--- config.mk ---
export PLATFORM = ihp-sg13g2
export DESIGN_NAME = rr_arbiter_idx_flat
export DESIGN_NICKNAME = d
export VERILOG_FILES = /design/src/rtl/rr_arbiter_idx_if.sv /design/src/rtl/rr_arbiter_idx.sv /design/src/flat_wrapper.sv
export SDC_FILE = /design/constraint.sdc
export NUM_CORES = 1
export LEC_CHECK = 0
export BUFFER_PORTS_ARGS = -buffer_cell sg13g2_buf_2
export CORE_UTILIZATION = 69
export CTS_CLUSTER_DIAMETER = 40
export DETAILED_ROUTE_END_ITERATION = 6
export MAX_ROUTING_LAYER = Metal4
export PLACE_DENSITY = 0.89
export RECOVER_POWER = 50
export SLEW_MARGIN = 20
export SYNTH_ARGS = -nofsm -noshare
export SYNTH_HDL_FRONTEND = slang
export SYNTH_SLANG_ARGS = --single-unit
--- constraint.sdc ---
create_clock -name clk_i -period 3.1 [get_ports clk_i]
set_input_delay 0.155 -clock clk_i [delete_from_list [all_inputs] [get_ports clk_i]]
set_output_delay 0.155 -clock clk_i [all_outputs]
set_load 0.02 [all_outputs]
--- src/rtl/rr_arbiter_idx_if.sv ---
// Request/grant bundle between the round-robin arbiter and its downstream decoder.
// The master side is the arbiter; the slave side is the consumer of the grant index.
interface rr_arbiter_idx_if #(
  parameter int NUM_REQ = 5
);
  localparam int IDX_W = $clog2(NUM_REQ);

  logic [NUM_REQ-1:0] req_i;
  logic [IDX_W-1:0]   gnt_idx_o;
  logic               gnt_valid_o;
  logic               gnt_ready_i;

  modport master (
    input  req_i,
    input  gnt_ready_i,
    output gnt_idx_o,
    output gnt_valid_o
  );

  modport slave (
    output req_i,
    output gnt_ready_i,
    input  gnt_idx_o,
    input  gnt_valid_o
  );
endinterface

--- src/rtl/rr_arbiter_idx.sv ---
// Round-robin arbiter producing a registered binary grant index with valid/ready.
// Fair across any NUM_REQ >= 2; the priority pointer moves past each accepted grant.
module rr_arbiter_idx #(
  parameter int NUM_REQ = 5
) (
  input  logic              clk_i,
  input  logic              rst_i,
  rr_arbiter_idx_if.master  bus
);
  localparam int IDX_W = $clog2(NUM_REQ);

  typedef enum logic {IDLE, GRANT} state_t;

  state_t           state_q, state_d;
  logic [IDX_W-1:0] ptr_q, ptr_d;
  logic [IDX_W-1:0] gnt_idx_q, gnt_idx_d;
  logic             gnt_valid_q, gnt_valid_d;
  logic [IDX_W-1:0] next_ptr;

  function automatic logic [IDX_W-1:0] wrap_inc(input logic [IDX_W-1:0] p);
    if (p == IDX_W'(NUM_REQ - 1)) begin
      wrap_inc = '0;
    end else begin
      wrap_inc = p + IDX_W'(1);
    end
  endfunction

  // Cyclic scan starting at p; the first set bit encountered wins.
  function automatic logic [IDX_W-1:0] pick(input logic [NUM_REQ-1:0] req,
                                            input logic [IDX_W-1:0]   p);
    logic [IDX_W-1:0] res;
    logic [IDX_W-1:0] kk;
    logic             found;
    int               k;
    res   = '0;
    found = 1'b0;
    for (int i = 0; i < NUM_REQ; i++) begin
      k = int'(p) + i;
      if (k >= NUM_REQ) begin
        k = k - NUM_REQ;
      end
      kk = IDX_W'(k);
      if (!found && req[kk]) begin
        res   = kk;
        found = 1'b1;
      end
    end
    pick = res;
  endfunction

  always_comb begin
    state_d     = state_q;
    ptr_d       = ptr_q;
    gnt_idx_d   = gnt_idx_q;
    gnt_valid_d = gnt_valid_q;
    next_ptr    = wrap_inc(gnt_idx_q);
    case (state_q)
      IDLE: begin
        gnt_valid_d = 1'b0;
        if (|bus.req_i) begin
          gnt_idx_d   = pick(bus.req_i, ptr_q);
          gnt_valid_d = 1'b1;
          state_d     = GRANT;
        end
      end
      GRANT: begin
        // Without a handshake the grant is frozen regardless of req_i.
        if (bus.gnt_ready_i) begin
          ptr_d = next_ptr;
          if (|bus.req_i) begin
            gnt_idx_d = pick(bus.req_i, next_ptr);
          end else begin
            gnt_valid_d = 1'b0;
            state_d     = IDLE;
          end
        end
      end
      default: begin
        state_d     = IDLE;
        gnt_valid_d = 1'b0;
      end
    endcase
  end

  always_ff @(posedge clk_i) begin
    if (rst_i) begin
      state_q     <= IDLE;
      ptr_q       <= '0;
      gnt_idx_q   <= '0;
      gnt_valid_q <= 1'b0;
    end else begin
      state_q     <= state_d;
      ptr_q       <= ptr_d;
      gnt_idx_q   <= gnt_idx_d;
      gnt_valid_q <= gnt_valid_d;
    end
  end

  assign bus.gnt_idx_o   = gnt_idx_q;
  assign bus.gnt_valid_o = gnt_valid_q;
endmodule

--- src/flat_wrapper.sv ---
// flat-port wrapper written by rule: the top's interface ports become plain ports
module rr_arbiter_idx_flat 
#(
  parameter int NUM_REQ = 5
)
  (clk_i, rst_i, bus_req_i, bus_gnt_ready_i, bus_gnt_idx_o, bus_gnt_valid_o);
  rr_arbiter_idx_if #(.NUM_REQ(NUM_REQ)) bus_i ();
  input  logic clk_i;
  input  logic rst_i;
  input wire logic [$bits(bus_i.req_i)-1:0] bus_req_i;
  input wire logic [$bits(bus_i.gnt_ready_i)-1:0] bus_gnt_ready_i;
  output wire logic [$bits(bus_i.gnt_idx_o)-1:0] bus_gnt_idx_o;
  output wire logic [$bits(bus_i.gnt_valid_o)-1:0] bus_gnt_valid_o;
  assign bus_i.req_i = bus_req_i;
  assign bus_i.gnt_ready_i = bus_gnt_ready_i;
  assign bus_gnt_idx_o = bus_i.gnt_idx_o;
  assign bus_gnt_valid_o = bus_i.gnt_valid_o;
  rr_arbiter_idx #(.NUM_REQ(NUM_REQ)) u_core (.clk_i(clk_i), .rst_i(rst_i), .bus(bus_i));
endmodule
=== Word level (Yosys, flattened, before mapping) ===
Index checks and enable logic that the tools add are counted.

* Register bits: 8
* Bits of input ports: 8
* Output and inout port bits: 4
* Word-level logic and storage cells: 173

* Add/subtract/negate cells: 19
* Magnitude comparators: 20
* Equal/unequal tests: 5
* Mux-type cells: 104
* Bitwise gates (word level): 1
* Reduce and logical (&&, ||, !) cells: 20

{| class="wikitable"
|+ Operators by type and width
! operator !! count
|-
| 3-bit 2-to-1 mux || 49
|-
| 1-bit 2-to-1 mux || 42
|-
| 3-bit by 4-bit less-than comparator with 1-bit output, second input constant || 10
|-
| 4-bit by 3-bit >= comparator with 1-bit output, second input constant || 8
|-
| 1-bit binary-select mux with 3-bit select || 10
|-
| 3-bit subtractor, second input constant || 10
|-
| 3-bit by 2-bit adder with 4-bit output, second input constant || 4
|-
| 3-bit by 1-bit adder with 4-bit output, second input constant || 2
|-
| 3-bit by 3-bit adder with 4-bit output, second input constant || 2
|-
| 1-bit logical AND || 8
|-
| 1-bit zero test || 8
|-
| 3-bit >= comparator, second input constant || 2
|-
| 2-bit inequality test, second input constant || 3
|-
| 3-bit case mux with 2 select lines || 1
|-
| 5-bit OR reduction || 1
|-
| 1-bit case mux with 2 select lines || 2
|-
| 2-bit AND reduction || 2
|-
| 3-bit by 1-bit adder with 3-bit output, second input constant || 1
|-
| 3-bit == test, second input constant || 1
|-
| 3-bit AND reduction || 1
|-
| 2-bit by 1-bit inequality test with 1-bit output, second input constant || 1
|-
| 1-bit inverter || 1
|}

=== Longest topological paths before layout ===
Gate-level depths: netlist of run 1.

* Depth in word-level cells: 37
* Mapped depth: 11
* Depth with buffers taken out: 8

=== Worst setup path before layout of run 1 ===
No wires, ideal clock.

* Kind: register -> register
* Start: register u_core.gnt_idx_q[0] (netlist: u_core.bus.gnt_idx_o[0])
* End: register u_core.gnt_idx_q[2] (netlist: u_core.bus.gnt_idx_o[2])
* Library setup time: 0.128 ns
* Data arrival time: 1.311 ns
* Required time: 2.972 ns
* Slack: 1.661 ns
* Stages on the path, launching flop included: 10
* Buffers on the path: 1
* Clock period less this slack: 1.439 ns
* Path through: dfrbpq_1 > buf_16 > mux2_1 > a221oi_1 > a21o_1 > o21ai_1 > a221oi_1 > a21o_1 > nand3b_1 > o21ai_1

* Word-level cells in the longest chain between the ends: 37
* Elaborated cells between the ends (all ways): 79
* Those cells by class: add/sub (10); order compare (5); eq/ne (1); mux (55); reduce/logical (8)

{| class="wikitable"
|+ Ends and longest elaborated chain
! what !! RTL line !! RTL
|-
| from (decl) || rr_arbiter_idx.sv:16 || <nowiki>logic [IDX_W-1:0] gnt_idx_q, gnt_idx_d;</nowiki>
|-
| from (signal assigned) || rr_arbiter_idx.sv:94 || <nowiki>gnt_idx_q <= gnt_idx_d;</nowiki>
|-
| 3-bit by 1-bit adder with 3-bit output or 3-bit == test (tied branches) || rr_arbiter_idx.sv:24, rr_arbiter_idx.sv:21 ||
|-
| 3-bit 2-to-1 mux (*) || rr_arbiter_idx.sv:21 || <nowiki>if (p == IDX_W'(NUM_REQ - 1)) begin</nowiki>
|-
| 3-bit subtractor or 3-bit >= comparator (tied branches) || rr_arbiter_idx.sv:40, rr_arbiter_idx.sv:39 ||
|-
| 3-bit 2-to-1 mux || rr_arbiter_idx.sv:39 || <nowiki>if (k >= NUM_REQ) begin</nowiki>
|-
| 3-bit 2-to-1 mux || rr_arbiter_idx.sv:70 || <nowiki>if (|bus.req_i) begin</nowiki>
|-
| 3-bit 2-to-1 mux || rr_arbiter_idx.sv:68 || <nowiki>if (bus.gnt_ready_i) begin</nowiki>
|-
| 3-bit 2-to-1 mux || rr_arbiter_idx.sv:57 || <nowiki>case (state_q)</nowiki>
|-
| 1-bit binary-select mux with 3-bit select || rr_arbiter_idx.sv:43 || <nowiki>if (!found && req[kk]) begin</nowiki>
|-
| [... 21 more ...] || -- ||
|-
| 1-bit 2-to-1 mux || rr_arbiter_idx.sv:68 ||
|-
| 1-bit 2-to-1 mux || rr_arbiter_idx.sv:57 ||
|-
| 1-bit zero test || rr_arbiter_idx.sv:43 ||
|-
| 1-bit logical AND || rr_arbiter_idx.sv:43 ||
|-
| 3-bit 2-to-1 mux (*) || rr_arbiter_idx.sv:43 ||
|-
| 3-bit 2-to-1 mux (*) || rr_arbiter_idx.sv:70 ||
|-
| 3-bit 2-to-1 mux (*) || rr_arbiter_idx.sv:68 ||
|-
| 3-bit case mux with 2 select lines (*) || rr_arbiter_idx.sv:57 ||
|}

Every way passes the cells marked *; elsewhere a longest branch is shown, timed or not. The select of a mux whose other input is x is not followed.
A chain may end at the register's enable or synchronous reset.

=== Worst setup path after layout of run 1 ===
* Start: register u_core.ptr_q[0]
* End: register u_core.gnt_idx_q[1] (netlist: u_core.bus.gnt_idx_o[1])

* Word-level cells in the longest chain between the ends: 29
* Elaborated cells between the ends (all ways): 66
* Those cells by class: add/sub (9); order compare (5); mux (44); reduce/logical (8)

{| class="wikitable"
|+ Ends and longest elaborated chain
! what !! RTL line !! RTL
|-
| from (decl) || rr_arbiter_idx.sv:15 || <nowiki>logic [IDX_W-1:0] ptr_q, ptr_d;</nowiki>
|-
| from (signal assigned) || rr_arbiter_idx.sv:93 || <nowiki>ptr_q <= ptr_d;</nowiki>
|-
| 3-bit subtractor or 3-bit >= comparator (tied branches) || rr_arbiter_idx.sv:40, rr_arbiter_idx.sv:39 ||
|-
| 3-bit 2-to-1 mux || rr_arbiter_idx.sv:39 ||
|-
| 3-bit 2-to-1 mux || rr_arbiter_idx.sv:60 || <nowiki>if (|bus.req_i) begin</nowiki>
|-
| 3-bit 2-to-1 mux || rr_arbiter_idx.sv:57 ||
|-
| 1-bit binary-select mux with 3-bit select || rr_arbiter_idx.sv:43 ||
|-
| 1-bit 2-to-1 mux (not written as such) || rr_arbiter_idx.sv:43 ||
|-
| 1-bit 2-to-1 mux || rr_arbiter_idx.sv:43 ||
|-
| 1-bit 2-to-1 mux || rr_arbiter_idx.sv:60 ||
|-
| [... 13 more ...] || -- ||
|-
| 1-bit 2-to-1 mux || rr_arbiter_idx.sv:43 ||
|-
| 1-bit 2-to-1 mux || rr_arbiter_idx.sv:60 ||
|-
| 1-bit 2-to-1 mux || rr_arbiter_idx.sv:57 ||
|-
| 1-bit zero test || rr_arbiter_idx.sv:43 ||
|-
| 1-bit logical AND || rr_arbiter_idx.sv:43 ||
|-
| 3-bit 2-to-1 mux (*) || rr_arbiter_idx.sv:43 ||
|-
| 3-bit 2-to-1 mux (*) || rr_arbiter_idx.sv:60 ||
|-
| 3-bit case mux with 2 select lines (*) || rr_arbiter_idx.sv:57 ||
|}

Marks and branches as above.

==> out/metrics.csv, run 1 <==
stage,metric,value,unit
power_and_ir_drop,Pwr Density,142,mW/mm^2
die,IO Pins,12,
final_layout,multi-input logic area,0.00227,sq mm
yosys,syn_area_per_cell,11.9,sq um
timing,"Slew Viols, Final",0,
clock_tree,CTS Buffer Depth,2,
yosys,Mapped Area,0.00300,sq mm
min_path,Hold WC Path Type,primary input to register,
clock_tree,cts bufs inserted,3,
clock_tree,Post-CTS Setup Bufs,0,
yosys,Unique masters post-synth,36,
yosys,Yosys reg bits,8,
power_and_ir_drop,P_leak,81.7,nW
place,Placer Congestion,0.683,
critical_path,critical path arrival,1.78,ns
yosys,Synth top area share,13.0,%
min_path,Hold Path Stages,2,
timing,fmax,0.565,GHz
yosys,sequential share of the synthesized area,13.0,%
timing,max-fanout violation count,0,
global_routing,first-pass GRT wire length,10700,um
die,Row Count,17,
detailed_routing,via/cell ratio,7.00,
detailed_routing,wire length on Metal3,2560,um
yosys,top post-synthesis cells by count,"nor2_1, nand2_1, a21oi_1",
run,max cap viols,0,
detailed_routing,TritonRoute pass-1 iters,4,
yosys,Synth Instances,252,
timing,setup TNS,0,ns
critical_path,Worst setup SP type,register,
critical_path,CP Capture Type,register,
timing,clock skew,0.0130,ns
global_routing,total global-route track usage,12.4,%
timing,final period utilization,57.1,%
die,die height,101,um
global_routing,vias in the first global route,1829,
yosys,most numerous cell in the Yosys netlist,nor2_1,
timing,Slew headroom,89.8,%
final_layout,# diodes,0,
critical_path,Worst Path Max Fanout,8,
global_routing,total gr overflow,0,
yosys,"Primary FF master, synth",dfrbpq_1,
detailed_routing,routed len/inst,22.9,um
die,CORE AREA,0.00419,sq mm
detailed_routing,routed wire length,6390,um
detailed_routing,DRT iter0 DRCs,213,
die,number of tapcells,0,
timing,post-layout min period,1.77,ns
clock_tree,CTS HTree Levels,1,
detailed_routing,via count,1952,
die,Die ar.,0.0102,sq mm
die,Die Wd,101,um
power_and_ir_drop,VDD IR-drop max,1100,uV
run_status,outcome,finished clean,
final_layout,Reg area,392,sq um
yosys,Synth warnings,1,
clock_tree,Worst-path clk slew,0.06,ns
timing,final hold vios,0,
yosys,largest area contributor in the netlist,dfrbpq_1,
critical_path,Crit Path Class,register to register,
global_routing,initial antenna violation count,0,
final_layout,filler instances,230,
clock_tree,CTS hold repair buffers,0,
place,Port Buffers,11,
timing,Worst Tran Pin Value,0.256,ns
power_and_ir_drop,post-layout power,0.000437,W
die,Initial Util,71.6,%
clock_tree,Clk Tree Root Cell,buf_2,
final_layout,NumNets Final,289,
clock_tree,clock latency at the later pin of the worst-skew pair,0.16,ns
place,Post-DP HPWL,5180,um
clock_tree,clock sink count,8,
timing,setup violators final,0,
final_layout,layout cell share with drive strength beyond 1,6.45,%
clock_tree,CTS tree,done,
critical_path,critical path data required time,3.11,ns
final_layout,Area Growth Syn to Fin,2.17,%
timing,RSZ-0062 raised after global routing,false,
clock_tree,post-cts resize count,0,
final_layout,Post-Route Utilization,73.2,%
detailed_routing,DRC Markers,0,
detailed_routing,antenna-violating nets left,0,
critical_path,Worst R2R Path Depth,10,
yosys,ranking of synthesized cells by area,"dfrbpq_1, mux2_1, a21oi_1",
detailed_routing,Metal2 Wirelength,3160,um
global_routing,largest net degree at the start of global routing,9,
detailed_routing,Metal4 wire len,675,um
==> metal layers <==
metal	vias up	track usage (%)	share of wire [%]
Metal4	0	1.23	11
Metal2	876	24.7	49
Metal1	950	-	-
Metal5	-	-	0
Metal3	126	11.6	40
==> metrics by stage <==
stage / setup slack (ns) / instance area [sq um] / cells / hold slack [ns]
6_report: 1.33 / 3070 / 279 / 0.165
5_1_grt: 1.15 / 3070 / 279 / 0.166
2_1_floorplan: 1.66 / 3060 / 259 / 0.208
3_3_place_gp: 1.41 / 3050 / 276 / 0.329
4_1_cts: 1.37 / 3080 / 279 / 0.158
3_5_place_dp: 1.37 / 3050 / 276 / 0.331
==> final cells by class <==
class | instances | share of cell area [%]
Clock buffer | 3 | 0.887
Timing Repair Buffer | 38 | 9.34
Multi-Input combinational cell | 215 | 73.8
Tie cell | 8 | 1.89
Inverter | 7 | 1.30
Sequential cell | 8 | 12.8
==> sequential cells by signal, summed over array words and instances (netlist names) <==
register / count
u_core.bus.gnt_idx_o: 3
u_core.bus.gnt_valid_o: 1
u_core.ptr_q: 3
u_core.state_q: 1
==> worst max-delay path, cell delays in order, from the launching register on <==
cell      delay (ns)
dfrbpq_1        0.27
buf_1           0.17
buf_1           0.18
inv_1           0.16
a21o_1          0.14
a21o_1          0.13
a21oi_1         0.10
o21ai_1         0.08
a221oi_1        0.16
nor3_1          0.09
nor4_2          0.13
==> kinds of logic (layout without fill, tap and decap cells) <==
group                     Yosys count  after routing  synth area share [%]
and+or+nand+nor                   127            127                  38.5
muxes                              17             17                  11.6
buffers and inverters              28             48                  11.3
AOI/OAI and AO/OA                  70             70                  24.9
DFF                                 8              8                  13.0
xor gates and xnor gates            1              1                 0.483
other                               1              8                 0.242
==> power breakdown <==
| group | switching (W) | internal, W | total (W) |
|---|---|---|---|
| Clock | 0.0000245 | 0.0000192 | 0.0000437 |
| Sequential | 0.00000764 | 0.000150 | 0.000157 |
| Combinational | 0.000136 | 0.000101 | 0.000236 |
==> cell usage in the layout, fill, tap and decap left out, types with 6 or more instances in the layout <==
| cell | Yosys | final |
|---|---|---|
| a221oi_1 | 10 | 10 |
| buf_2 | 7 | 9 |
| inv_1 | 6 | 6 |
| buf_1 | 6 | 32 |
| nor2_1 | 25 | 25 |
| mux2_1 | 15 | 15 |
| tiehi | 1 | 8 |
| and2_1 | 12 | 12 |
| a22oi_1 | 10 | 10 |
| a21oi_1 | 20 | 20 |
| a21o_1 | 11 | 11 |
| nor2b_1 | 14 | 14 |
| o21ai_1 | 19 | 19 |
| nor3_1 | 8 | 8 |
| dfrbpq_1 | 8 | 8 |
| nand2_1 | 23 | 23 |
| nand2b_1 | 9 | 9 |
==> final timing paths <==
check             startpoint                      end  slack (ns)
max reg2reg  u_core.ptr_q[0]  u_core.bus.gnt_idx_o[1]        1.33
max          u_core.ptr_q[0]  u_core.bus.gnt_idx_o[1]        1.33
min reg2reg   u_core.state_q           u_core.state_q        0.35
min                    rst_i          u_core.ptr_q[2]        0.17
Power figures use the tool's default switching activity.
==> inputs of run 2 (changes only) <==
--- a/config.mk
+++ b/config.mk
@@ -6,11 +6,11 @@
 export NUM_CORES = 1
 export LEC_CHECK = 0
 export BUFFER_PORTS_ARGS = -buffer_cell sg13g2_buf_2
-export CORE_UTILIZATION = 69
+export CORE_UTILIZATION = 57
 export CTS_CLUSTER_DIAMETER = 40
 export DETAILED_ROUTE_END_ITERATION = 6
 export MAX_ROUTING_LAYER = Metal4
-export PLACE_DENSITY = 0.89
+export PLACE_DENSITY = 0.78
 export RECOVER_POWER = 50
 export SLEW_MARGIN = 20
 export SYNTH_ARGS = -nofsm -noshare
==> constraint.sdc (replaced) <==
create_clock -name clk_i -period 1.5 [get_ports clk_i]
set_input_delay 0.075 -clock clk_i [delete_from_list [all_inputs] [get_ports clk_i]]
set_output_delay 0.075 -clock clk_i [all_outputs]
set_load 0.02 [all_outputs]
==> run 2 against run 1 <==
- the flow now finishes with violations (setup timing)
- global-route usage is 0.78 points lower
- clock power rose to 2.8 times the previous value
- count of clock-buffer cells in the layout did not move
==> out/metrics.csv, run 2 (synthesis results as in run 1) <==
stage,metric,value,unit,change
run_status,outcome,"finished, violations left",,
detailed_routing,TritonRoute pass-1 iters,4,,unchanged
final_layout,"commonest non-fill, non-tap cell in the layout",buf_1,,
power_and_ir_drop,Pwr Density,294,mW/mm^2,+110%
final_layout,Post-Route Utilization,71.6,%,-1.6 points
die,Die Wd,108,um,+6.6%
timing,Fin Hold WS,0.103,ns,-0.0620 ns
clock_tree,CTS Buffer Depth,2,,unchanged
final_layout,# diodes,0,,unchanged
final_layout,layout cell share with drive strength beyond 1,14.6,%,+8.2 points
detailed_routing,DRC Markers,0,,unchanged
global_routing,initial antenna violation count,0,,unchanged
critical_path,critical path data required time,1.53,ns,-1.58 ns
critical_path,"Buf+Inv Stages, Crit Path",2,,-1
timing,clock skew,0.00367,ns,-0.00938 ns
critical_path,family with the most delay on the worst path,compound AO/OA/AOI/OAI gates,,
final_layout,NumNets Final,324,,+12%
detailed_routing,routed wire length,7200,um,+13%
clock_tree,clock sink count,8,,unchanged
clock_tree,Worst-path clk slew,0.04,ns,-0.02 ns
die,CORE AREA,0.00490,sq mm,+17%
critical_path,CP Cell Sequence,buf_8 > nor2b_2 > a21o_1 > mux4_1 > buf_1 > and2_1 > a221oi_1 > a21o_1 > nand3b_1 > o21ai_1,,
die,Row Count,18,,+1
global_routing,total global-route track usage,11.6,%,-0.78 points
critical_path,cell mode on critical path,a21o_1,,
run,max cap viols,0,,unchanged
timing,final period utilization,101,%,+44 points
critical_path,critical path arrival,1.54,ns,-0.24 ns
final_layout,filler instances,255,,+11%
final_layout,Area Growth Syn to Fin,16.8,%,
critical_path,Worst path max stage delay,0.25,ns,-0.02 ns
timing,RSZ-0062 raised after global routing,true,,
timing,post-layout min period,1.51,ns,-0.259 ns
min_path,Hold Path End,u_core.ptr_q[1],,
critical_path,CP Capture Type,register,,
detailed_routing,via count,2110,,+8.1%
critical_path,Crit Path Class,register to register,,
timing,Worst Tran Pin Value,0.229,ns,-0.0276 ns
timing,setup violators final,1,,+1
min_path,Hold Path Stages,2,,unchanged
detailed_routing,antenna-violating nets left,0,,unchanged
detailed_routing,DRT iter0 DRCs,180,,-15%
critical_path,reg2reg start,u_core.bus.gnt_idx_o[0],,
global_routing,first-pass GRT wire length,11100,um,+3.9%
run_status,failing checks,setup timing,,
min_path,Hold WC Path Type,primary input to register,,
clock_tree,CTS HTree Levels,1,,unchanged
timing,final hold vios,0,,unchanged
critical_path,Worst setup SP type,register,,
final_layout,"commonest non-fill, non-tap cells in the layout","buf_1, nor2_1, nand2_1, o21ai_1, a21oi_1",,
global_routing,largest net degree at the start of global routing,9,,unchanged
place,Placer Congestion,0.739,,+8.3%
detailed_routing,routed len/inst,22.9,um,about the same
timing,max-fanout violation count,0,,unchanged
global_routing,total gr overflow,0,,unchanged
die,number of tapcells,0,,unchanged
timing,"Slew Viols, Final",0,,unchanged
power_and_ir_drop,P_leak,106,nW,+29%
detailed_routing,via/cell ratio,6.72,,-4.0%
die,die height,108,um,+6.6%
power_and_ir_drop,VDD IR-drop max,4040,uV,+270%
critical_path,Crit-path slowest cell,mux4_1,,
place,Port Buffers,11,,unchanged
clock_tree,CTS hold repair buffers,0,,unchanged
die,IO Pins,12,,unchanged
timing,fmax,0.662,GHz,+17%
min_path,Min-Delay Startpoint,rst_i,,
clock_tree,clock latency at the later pin of the worst-skew pair,0.16,ns,about the same
critical_path,R2R setup slack,-0.01,ns,-1.34 ns
place,Post-DP HPWL,5460,um,+5.4%
clock_tree,cts bufs inserted,3,,unchanged
clock_tree,CTS tree,done,,
timing,Slew headroom,90.9,%,+1.1 points
die,Initial Util,61.3,%,-10 points
critical_path,Worst Path Max Fanout,7,,-1
die,Die ar.,0.0116,sq mm,+14%
timing,Worst Slack Setup Final,-0.00971,ns,-1.34 ns
critical_path,Critical R2R Capture,u_core.bus.gnt_idx_o[2],,
clock_tree,Clk Tree Root Cell,buf_4,,
global_routing,vias in the first global route,1913,,+4.6%
critical_path,Worst R2R Path Depth,10,,unchanged
## run 2: changes by cell type in the layout (fill, tap and decap cells not counted), moves of 2 or more
cell      previous run  this run
buf_8                0         5
dfrbpq_1             8         4
buf_1               32        52
buf_2                9        14
a21oi_1             20        18
nor4_1               2         0
buf_4                0         5
dfrbpq_2             0         4
a21oi_2              0         2
nor4_2               1         3
## run 2: routing by layer
metal	track usage [%]	vias up	wire length, um
Metal1	-	1026	-
Metal2	23.4	953	3760
Metal3	11.0	131	2780
Metal4	0.596	0	658
Metal5	-	-	0
## run 2: report_power, final
group | switching [W] | internal (W) | total, W
combinational | 0.000309 | 0.000268 | 0.000577
clock | 0.0000476 | 0.0000731 | 0.000121
sequential | 0.0000206 | 0.000313 | 0.000334
total | 0.000378 | 0.000654 | 0.00103
## run 2: repair_timing
item	4_1_cts	5_1_grt
cloned	0	0
resized for setup	6	13
setup buffers	4	12
endpoints found under the setup margin	3	3
pin swaps	2	15
## run 2: cell type report
| type | count | area (sq um) | area share, % |
|---|---|---|---|
| Multi-Input combinational cell | 215 | 2320 | 66.0 |
| Timing Repair Buffer | 73 | 651 | 18.6 |
| Sequential cell | 8 | 399 | 11.4 |
| Tie cell | 8 | 58.1 | 1.65 |
| Clock buffer | 3 | 43.5 | 1.24 |
| Inverter | 7 | 39.9 | 1.14 |
## run 2: how the worst max path moves through the flow
stage / slack (ns) / startpoint / cells past startpoint / end
after floorplan: 0.06 / u_core.bus.gnt_idx_o[0] / 9 / u_core.bus.gnt_idx_o[2]
after global placement: -0.11 / u_core.ptr_q[1] / 9 / u_core.bus.gnt_idx_o[0]
after detailed placement: -0.08 / u_core.ptr_q[1] / 9 / u_core.bus.gnt_idx_o[0]
after CTS: 0.02 / u_core.bus.gnt_idx_o[0] / 10 / u_core.bus.gnt_idx_o[1]
after global routing: -0.09 / u_core.ptr_q[1] / 10 / u_core.bus.gnt_idx_o[2]
final: -0.01 / u_core.bus.gnt_idx_o[0] / 10 / u_core.bus.gnt_idx_o[2]
## run 2: worst reg2reg max path: cells and delay by family (launching register included)
kind / cells / stage delay (ns)
buffers and inverters: 2 / 0.19
AOI/OAI and AO/OA: 4 / 0.48
and+or+nand+nor: 3 / 0.21
muxes: 1 / 0.25
DFF: 1 / 0.24
## run 2: stage by stage
| step | area [sq um] | setup slack (ns) | cells | setup TNS [ns] | total power [W] |
|---|---|---|---|---|---|
| detailed placement | 3240 | -0.0833 | 295 | -0.0946 | 0.000839 |
| global route | 3510 | -0.0902 | 314 | -0.260 | 0.00110 |
| global placement | 3240 | -0.113 | 295 | -0.113 | 0.000831 |
| floorplan | 3060 | 0.0607 | 259 | 0 | 0.000742 |
| finish | 3510 | -0.00971 | 314 | -0.00971 | 0.00103 |
| CTS | 3350 | 0.0168 | 302 | 0 | 0.000982 |
